<file path="config.mk">
export PLATFORM = asap7
export DESIGN_NAME = noc_flit_buffer_flat
export DESIGN_NICKNAME = d
export VERILOG_FILES = /design/src/rtl/noc_flit_buffer_if.sv /design/src/rtl/noc_flit_buffer.sv /design/src/flat_wrapper.sv
export SDC_FILE = /design/constraint.sdc
export NUM_CORES = 1
export LEC_CHECK = 0
export BUFFER_PORTS_ARGS = -buffer_cell BUFx3_ASAP7_75t_R
export CAP_MARGIN = 20
export CORE_AREA = 0.5 0.5 9.4 9.6
export CORNER = WC
export DETAILED_ROUTE_END_ITERATION = 10
export DIE_AREA = 0 0 9.9 10.1
export SKIP_CTS_REPAIR_TIMING = 1
export SLEW_MARGIN = 20
export SYNTH_ARGS = -nofsm -noshare
export SYNTH_HDL_FRONTEND = slang
export SYNTH_SLANG_ARGS = --single-unit
</file>
<file path="constraint.sdc">
# times in ps, capacitances in fF
create_clock -name clk -period 1080 [get_ports clk]
set_clock_uncertainty 15 [all_clocks]
set_input_delay 162 -clock clk [delete_from_list [all_inputs] [get_ports clk]]
set_output_delay 162 -clock clk [all_outputs]
set_load 1 [all_outputs]
</file>
<file path="src/rtl/noc_flit_buffer_if.sv">
// noc_flit_buffer_if: router/demux handshake bundle for the flit buffer; error flags exist only with NOC_FLIT_BUFFER_ERR_EN
interface noc_flit_buffer_if #(
    parameter int WIDTH = 4,
    parameter int DEPTH = 8
);
    logic [WIDTH-1:0]             i_flit_in;
    logic                         i_valid_in;
    logic [WIDTH-1:0]             o_data_out;
    logic                         o_empty_out;
    logic                         i_read_en;
    logic                         o_credit_out;
    logic [$clog2(DEPTH+1)-1:0]   o_count;
`ifdef NOC_FLIT_BUFFER_ERR_EN
    logic                         o_overflow;
    logic                         o_underflow;
`endif

    modport slave (
        input  i_flit_in, i_valid_in, i_read_en,
        output o_data_out, o_empty_out, o_credit_out, o_count
`ifdef NOC_FLIT_BUFFER_ERR_EN
        , output o_overflow, o_underflow
`endif
    );

    modport master (
        output i_flit_in, i_valid_in, i_read_en,
        input  o_data_out, o_empty_out, o_credit_out, o_count
`ifdef NOC_FLIT_BUFFER_ERR_EN
        , input o_overflow, o_underflow
`endif
    );
endinterface

</file>
<file path="src/rtl/noc_flit_buffer.sv">
// noc_flit_buffer: credit-managed show-ahead flit FIFO; sticky error flags enabled by NOC_FLIT_BUFFER_ERR_EN
module noc_flit_buffer #(
    parameter int WIDTH = 4,
    parameter int DEPTH = 8
) (
    input logic              clk,
    input logic              rst,
    noc_flit_buffer_if.slave bus
);
    localparam int AW = $clog2(DEPTH);
    localparam int CW = $clog2(DEPTH + 1);

    logic [WIDTH-1:0] mem [DEPTH];
    logic [AW-1:0]    rd_ptr, wr_ptr;
    logic [CW-1:0]    count, count_next;
    logic             empty, credit, pop, push;

    // a full buffer still accepts a flit when the head leaves in the same cycle
    always_comb begin
        pop        = bus.i_read_en & (count != '0);
        push       = bus.i_valid_in & ((count != CW'(DEPTH)) | pop);
        count_next = count + CW'(push) - CW'(pop);
    end

    // storage is cleared on reset so the head output reads zero until the first flit lands
    always_ff @(posedge clk) begin
        if (rst) begin
            for (int i = 0; i < DEPTH; i++) mem[i] <= '0;
            rd_ptr <= '0;
            wr_ptr <= '0;
            count  <= '0;
            empty  <= 1'b1;
            credit <= 1'b0;
        end else begin
            if (push) begin
                mem[wr_ptr] <= bus.i_flit_in;
                wr_ptr      <= wr_ptr + 1'b1;
            end
            if (pop) rd_ptr <= rd_ptr + 1'b1;
            count  <= count_next;
            empty  <= (count_next == '0);
            credit <= pop;
        end
    end

`ifdef NOC_FLIT_BUFFER_ERR_EN
    logic overflow, underflow;

    // sticky flags: dropped push and read of an empty buffer
    always_ff @(posedge clk) begin
        if (rst) begin
            overflow  <= 1'b0;
            underflow <= 1'b0;
        end else begin
            if (bus.i_valid_in & ~push) overflow <= 1'b1;
            if (bus.i_read_en & (count == '0)) underflow <= 1'b1;
        end
    end

    assign bus.o_overflow  = overflow;
    assign bus.o_underflow = underflow;
`endif

    assign bus.o_data_out   = mem[rd_ptr];
    assign bus.o_empty_out  = empty;
    assign bus.o_count      = count;
    assign bus.o_credit_out = credit;
endmodule

</file>
<file path="src/flat_wrapper.sv">
// flat-port wrapper written by rule: the top's interface ports become plain ports
module noc_flit_buffer_flat 
#(
    parameter int WIDTH = 4,
    parameter int DEPTH = 8
)
  (clk, rst, bus_i_flit_in, bus_i_valid_in, bus_i_read_en, bus_o_data_out, bus_o_empty_out, bus_o_credit_out, bus_o_count);
  noc_flit_buffer_if #(.WIDTH(WIDTH), .DEPTH(DEPTH)) bus_i ();
  input logic clk;
  input logic rst;
  input wire logic [$bits(bus_i.i_flit_in)-1:0] bus_i_flit_in;
  input wire logic [$bits(bus_i.i_valid_in)-1:0] bus_i_valid_in;
  input wire logic [$bits(bus_i.i_read_en)-1:0] bus_i_read_en;
  output wire logic [$bits(bus_i.o_data_out)-1:0] bus_o_data_out;
  output wire logic [$bits(bus_i.o_empty_out)-1:0] bus_o_empty_out;
  output wire logic [$bits(bus_i.o_credit_out)-1:0] bus_o_credit_out;
  output wire logic [$bits(bus_i.o_count)-1:0] bus_o_count;
  assign bus_i.i_flit_in = bus_i_flit_in;
  assign bus_i.i_valid_in = bus_i_valid_in;
  assign bus_i.i_read_en = bus_i_read_en;
  assign bus_o_data_out = bus_i.o_data_out;
  assign bus_o_empty_out = bus_i.o_empty_out;
  assign bus_o_credit_out = bus_i.o_credit_out;
  assign bus_o_count = bus_i.o_count;
  noc_flit_buffer #(.WIDTH(WIDTH), .DEPTH(DEPTH)) u_core (.clk(clk), .rst(rst), .bus(bus_i));
endmodule
</file>
==> results.sh, run 1 <==
export IMPL_status="complete, no violations"
export IMPL_worst_endpoint_arrival_ps=515
export IMPL_drtIter0Drc=31
export IMPL_worst_pin_slew_ps=199
export IMPL_ios=18
export IMPL_max_stage_delay_ps=161
export IMPL_gr_usage_all_layers_pct=7.35
export IMPL_syn_avg_cell_area_um2=0.132
export IMPL_pwr_share_clk_pct=14.0
export IMPL_synth_area_top_cells="DFFHQNx1, OAI21x1, OA211x2"
export IMPL_max_freq_ghz=1.45
export IMPL_nets=274
export IMPL_yosysTopAreaCellShare_pct=39.9
export IMPL_grt_pass1_wl_um=918
export IMPL_synth_top_cells_by_count="DFFHQNx1, INVx1, OA21x2"
export IMPL_synth_seq_cells=47
export IMPL_htreeDepth=2
export IMPL_hold_viol=0
export IMPL_rows=33
export IMPL_wl_m2_um=247
export IMPL_viasPerCell=6.34
export IMPL_start_util_pct=43.5
export IMPL_vias=2099
export IMPL_fin_crit_sh_pct=64.1
export IMPL_syn_cell_area_um2=34.3
export IMPL_grt_max_degree=31
export IMPL_critPathRequiredTime_ps=903
export IMPL_grt_pass1_vias=1951
export IMPL_clk_pin_slew_ps=62
export IMPL_netlist_instances=259
export IMPL_die_y_um=10.1
export IMPL_end_kind="output pin"
export IMPL_p_leak_nw=494
export IMPL_relSlewSlack_pct=37.8
export IMPL_die_width_um=9.90
export IMPL_ys_seq_area_share_pct=39.9
export IMPL_routed_wl_um=550
export IMPL_io_buffer_count=17
export IMPL_ant_nets=0
export IMPL_rsz0062_at_grt="false"
export IMPL_p_sw_mw=0.0376
export IMPL_cts_sinks=47
export IMPL_floorplan_die_area_um2=100
export IMPL_drv_slew=0
export IMPL_synth_top_area_cell="DFFHQNx1"
export IMPL_synth_most_common_cell="DFFHQNx1"
export IMPL_hpwl_um=402
export IMPL_maxCapViolations=0
export IMPL_yosys_most_used_dff="DFFHQNx1"
export IMPL_yosys_warnings=1
export IMPL_root_buffer="BUFx2"
export IMPL_final_area_um2=36.6
export IMPL_power_frac_comb_pct=40.6
export IMPL_drive_above_1_share_pct=39.2
export IMPL_highest_layer="M5"
export IMPL_cts_buffers=5
export IMPL_clk_latency_ps=82
export IMPL_pwr_share_seq_pct=45.4
export IMPL_p_total_mw=0.119
export IMPL_grt_overflow_total=0
export IMPL_diodes=0
export IMPL_areaGrowthSynthToFinish_pct=6.59
export IMPL_p_int_mw=0.0812
export IMPL_cts_tree="done"
export IMPL_cp_max_fo=17
export IMPL_setup_viol=0
export IMPL_cp_slowest_cell="DFFHQNx1"
export IMPL_avgRoutedWirePerCell_um=1.66
export IMPL_coreArea_um2=78.9
export IMPL_syn_num_nets=268
export IMPL_start_kind="register"
export IMPL_first_pass_iters=4
export IMPL_setup_tns_ps=0
export IMPL_place_area_um2=35.8
export IMPL_hold_class="register to register"
export IMPL_crit_chain="INVx1 > OA211x2 > OR3x1 > OA21x2 > BUFx3"
export IMPL_sw_frac_of_total_pct=31.5
export IMPL_m3_length_um=267
export IMPL_path_class="register to output pin"
export IMPL_drc_errors=0
export IMPL_gp_congestion=0.545
export IMPL_route_m4_wl_um=24
export IMPL_fin_crit_ps=692
export IMPL_cts_buffer_depth=2
export IMPL_async_flop_share_pct=0
export IMPL_peakVddDrop_v=0.000706
export IMPL_powerDensity_mw_per_mm2=3260
export IMPL_ys_types=25
-- sequential cells by signal, indices dropped and copies added, names as in the netlist, named ones only --
| name | flops |
|---|---|
| u_core.bus.o_count | 4 |
| u_core.bus.o_credit_out | 1 |
| u_core.bus.o_empty_out | 1 |
| u_core.mem | 32 |
| u_core.rd_ptr | 3 |
| u_core.wr_ptr | 3 |
-- critical path: cells and delay by family, from the launching register on --
family	cells	cell delay (ps)
DFF	1	161
buffers and inverters	2	115
AOI/OAI and AO/OA	2	110
and+or+nand+nor	1	46
-- metal layers --
| layer | vias to the layer above | global-route usage [%] |
|---|---|---|
| M4 | 14 | 1.91 |
| M1 | 878 | - |
| M7 | - | 0 |
| M3 | 74 | 14.6 |
| M2 | 1133 | 17.5 |
| M5 | 0 | 1.85 |
| M6 | 0 | 0 |
-- layout make-up --
type / instances / area (µm²)
fillers: 416 / 42.3
multi-input cells: 161 / 17.4
flip-flops and latches: 47 / 13.7
well taps: 66 / 1.92
repair buffers: 19 / 1.72
inverters: 31 / 1.36
clock buffers: 6 / 0.437
clock inverters: 1 / 0.0729
-- final timing paths --
| check | startpoint | endpoint | slack [ps] | cells past startpoint |
|---|---|---|---|---|
| max | register | bus_o_data_out[0] | 388 | 5 |
| min | u_core.rd_ptr[1] | register | 82 | 2 |
| max reg2reg | u_core.bus.o_count[0] | u_core.bus.o_empty_out | 550 | 9 |
| min reg2reg | u_core.rd_ptr[1] | register | 82 | 2 |
-- stage by stage --
stage	instances	worst slack (ps)	utilization (%)	hold WS, ps
2_1_floorplan	259	574	-	81.1
3_3_place_gp	322	496	45.4	85.0
3_5_place_dp	322	489	45.4	85.5
4_1_cts	329	386	46.0	84.1
5_1_grt	331	361	46.3	86.6
6_report	331	388	46.3	81.9
-- kinds of logic after synthesis --
family                   share of synthesized area, %
buffers and inverters                            9.48
flip-flops                                       39.9
XOR/XNOR                                         3.74
adder cells (fa/ha/maj)                         0.595
AND/OR/NAND/NOR                                  15.0
AO/OA/AOI/OAI                                    31.2
-- cell usage in the layout (no fill, tap or decap), types with 2 or more instances in the layout --
cell type / Yosys / final
OAI21x1: 25 / 25
INVx1: 31 / 31
NOR2x1: 7 / 7
AOI21x1: 2 / 2
DFFHQNx1: 47 / 47
XNOR2x2: 7 / 7
OR3x1: 7 / 7
BUFx2: 10 / 6
OA211x2: 24 / 24
OA21x2: 26 / 26
AO211x2: 2 / 2
AND2x2: 8 / 8
AND3x1: 2 / 2
NAND2x1: 18 / 18
OR2x2: 6 / 6
OR4x1: 5 / 5
BUFx3: 5 / 18
AO21x1: 16 / 16
-- power groups by stage --
stage	Clock, mW	Sequential [mW]	Combinational [mW]
CTS	0.0172	0.0555	0.0462
finish	0.0167	0.0541	0.0484
detailed placement	0	0.0573	0.0461
floorplan	0	0.0539	0.0403
global placement	0	0.0573	0.0459
global route	0.0183	0.0545	0.0508
No activity file was read; power rests on OpenSTA's default activity.
==> inputs of run 2 (changes only) <==
--- a/config.mk
+++ b/config.mk
@@ -5,12 +5,14 @@
 export SDC_FILE = /design/constraint.sdc
 export NUM_CORES = 1
 export LEC_CHECK = 0
+export ABC_AREA = 1
 export BUFFER_PORTS_ARGS = -buffer_cell BUFx3_ASAP7_75t_R
 export CAP_MARGIN = 20
-export CORE_AREA = 0.5 0.5 9.4 9.6
+export CORE_AREA = 0.5 0.5 9.3 9.5
 export CORNER = WC
 export DETAILED_ROUTE_END_ITERATION = 10
-export DIE_AREA = 0 0 9.9 10.1
+export DIE_AREA = 0 0 9.8 10
+export PLACE_DENSITY = 0.66
 export SKIP_CTS_REPAIR_TIMING = 1
 export SLEW_MARGIN = 20
 export SYNTH_ARGS = -nofsm -noshare
==> constraint.sdc (replaced) <==
# times in ps, capacitances in fF
create_clock -name clk -period 630 [get_ports clk]
set_clock_uncertainty 15 [all_clocks]
set_input_delay 94.5 -clock clk [delete_from_list [all_inputs] [get_ports clk]]
set_output_delay 94.5 -clock clk [all_outputs]
set_load 1 [all_outputs]
==> results.sh, run 2 <==
export IMPL_status="complete, no violations"
export IMPL_cts_buffer_depth=2
export IMPL_floorplan_die_area_um2=98.0
export IMPL_areaGrowthSynthToFinish_pct=8.48
export IMPL_ys_types=21
export IMPL_powerDensity_mw_per_mm2=5340
export IMPL_r2r_start="u_core.bus.o_count[2]"
export IMPL_die_y_um=10
export IMPL_finalNonFillerCells=324
export IMPL_fin_crit_ps=553
export IMPL_reg2reg_slack_ps=114
export IMPL_place_area_um2=36.0
export IMPL_drv_slew=0
export IMPL_die_width_um=9.80
export IMPL_rr_endpoint="u_core.mem[0][2]"
export IMPL_synth_comb_area_leader="compound AO/OA/AOI/OAI gates"
export IMPL_yosys_most_used_dff="DFFHQNx1"
export IMPL_drtIter0Drc=43
export IMPL_synth_simple_gate_area_share_pct=19.5
export IMPL_gr_usage_all_layers_pct=7.34
export IMPL_grt_overflow_total=0
export IMPL_synth_most_common_cell="DFFHQNx1"
export IMPL_min_path_cells=3
export IMPL_syn_cell_area_um2=33.7
export IMPL_relSlewSlack_pct=49.1
export IMPL_grt_max_degree=17
export IMPL_max_freq_ghz=1.81
export IMPL_synth_seq_cells=47
export IMPL_final_common_cell="DFFHQNx1"
export IMPL_end_kind="output pin"
export IMPL_regMostFlops="u_core.mem"
export IMPL_critPathRequiredTime_ps=521
export IMPL_worst_endpoint_arrival_ps=444
export IMPL_layout_common_cells="DFFHQNx1, AO21x1, OAI21x1, INVx1"
export IMPL_clk_latency_ps=81
export IMPL_rows=33
export IMPL_synth_area_top_cells="DFFHQNx1, AO21x1, OAI21x1"
export IMPL_syn_avg_cell_area_um2=0.137
export IMPL_vias=2060
export IMPL_fin_crit_sh_pct=87.8
export IMPL_root_buffer="BUFx2"
export IMPL_r2r_cells=7
export IMPL_gp_congestion=0.553
export IMPL_cts_tree="done"
export IMPL_cts_sinks=47
export IMPL_synth_compound_gate_area_share_pct=30.7
export IMPL_cp_endpoint="bus_o_data_out[3]"
export IMPL_p_total_mw=0.195
export IMPL_start_kind="register"
export IMPL_ys_seq_area_share_pct=40.7
export IMPL_routed_wl_um=551
export IMPL_largest_register_ffs=32
export IMPL_synth_top_cells_by_count="DFFHQNx1, AO21x1, OAI21x1"
export IMPL_hold_slack_ps=31.9
export IMPL_grt_pass1_vias=1990
export IMPL_drc_errors=0
export IMPL_multiInputGateArea_um2=17.6
export IMPL_peakVddDrop_v=0.00120
export IMPL_dp_cells=317
export IMPL_synth_adder_area_share_pct=0.606
export IMPL_clk_pin_slew_ps=61
export IMPL_io_buffer_count=17
export IMPL_diodes=0
export IMPL_async_flop_share_pct=0
export IMPL_first_pass_iters=4
export IMPL_hold_viol=0
export IMPL_worst_pin_slew_ps=163
export IMPL_yosysTopAreaCellShare_pct=40.7
export IMPL_cp_max_fo=9
export IMPL_hold_class="primary input to register"
export IMPL_syn_num_nets=255
export IMPL_synth_top_area_cell="DFFHQNx1"
export IMPL_p_leak_nw=407
export IMPL_yosys_warnings=1
export IMPL_setup_tns_ps=0
export IMPL_htreeDepth=2
export IMPL_ios=18
export IMPL_coreArea_um2=77.9
export IMPL_netlist_instances=246
export IMPL_drive_above_1_share_pct=18.6
export IMPL_avgRoutedWirePerCell_um=1.70
export IMPL_nets=267
export IMPL_cts_buffers=5
export IMPL_setup_viol=0
export IMPL_viasPerCell=6.36
export IMPL_ant_nets=0
export IMPL_hpwl_um=440
export IMPL_maxCapViolations=0
export IMPL_regArea_um2=13.7
export IMPL_n_fill_cell=410
export IMPL_rsz0062_at_grt="false"
export IMPL_synth_xor_area_share_pct=1.43
export IMPL_path_class="register to output pin"
export IMPL_final_area_um2=36.5
export IMPL_start_util_pct=43.2
export IMPL_grt_pass1_wl_um=913
[run 2: worst min path at each step]
stage | from | end | slack, ps
finish | bus_i_read_en | u_core.bus.o_credit_out | 32
detailed placement | u_core.mem[3][2] | u_core.mem[3][2] | 62
CTS | bus_i_read_en | u_core.bus.o_credit_out | 29
global route | bus_i_read_en | u_core.bus.o_credit_out | 27
floorplan | u_core.mem[2][1] | u_core.mem[2][1] | 58
global placement | u_core.mem[5][3] | u_core.mem[5][3] | 62
[run 2: power breakdown]
group	internal, mW	leakage (nW)	switching (mW)
logic	0.0379	277	0.0404
registers	0.0804	123	0.00695
clock network	0.00817	6.72	0.0211
[run 2: final cells by class]
cell class / instances / area share (%)
inverters: 26 / 3.19
clock buffers: 6 / 1.20
clock inverters: 1 / 0.200
multi-input cells: 159 / 48.2
flip-flops and latches: 47 / 37.5
well taps: 66 / 5.27
repair buffers: 19 / 4.47
[run 2: kinds of logic after synthesis]
group           Yosys count
buf+inv                  40
compound gates           96
fa+ha+maj                 1
simple gates             59
flops                    47
xor+xnor                  3
[run 2: critical path, stage by stage (launching register included)]
cell	delay, ps
DFFHQNx1	131
INVx1	67
AO21x1	45
AO21x1	33
AO21x1	35
OAI21x1	15
BUFx3	34
[run 2: layer usage]
| layer | vias to the layer above | routed length [µm] | global-route usage (%) |
|---|---|---|---|
| M1 | 854 | - | - |
| M3 | 74 | 288 | 15.2 |
| M5 | 0 | 8 | 1.44 |
| M4 | 10 | 34 | 2.18 |
| M7 | - | 0 | 0 |
| M2 | 1122 | 219 | 16.6 |
| M6 | 0 | 0 | 0 |
[run 2: through the flow]
step | setup slack, ps | utilization [%]
global route | 51.8 | 46.9
detailed placement | 113 | 46.2
global placement | 116 | 46.2
finish | 76.8 | 46.9
floorplan | 147 | -
CTS | 75.4 | 46.9
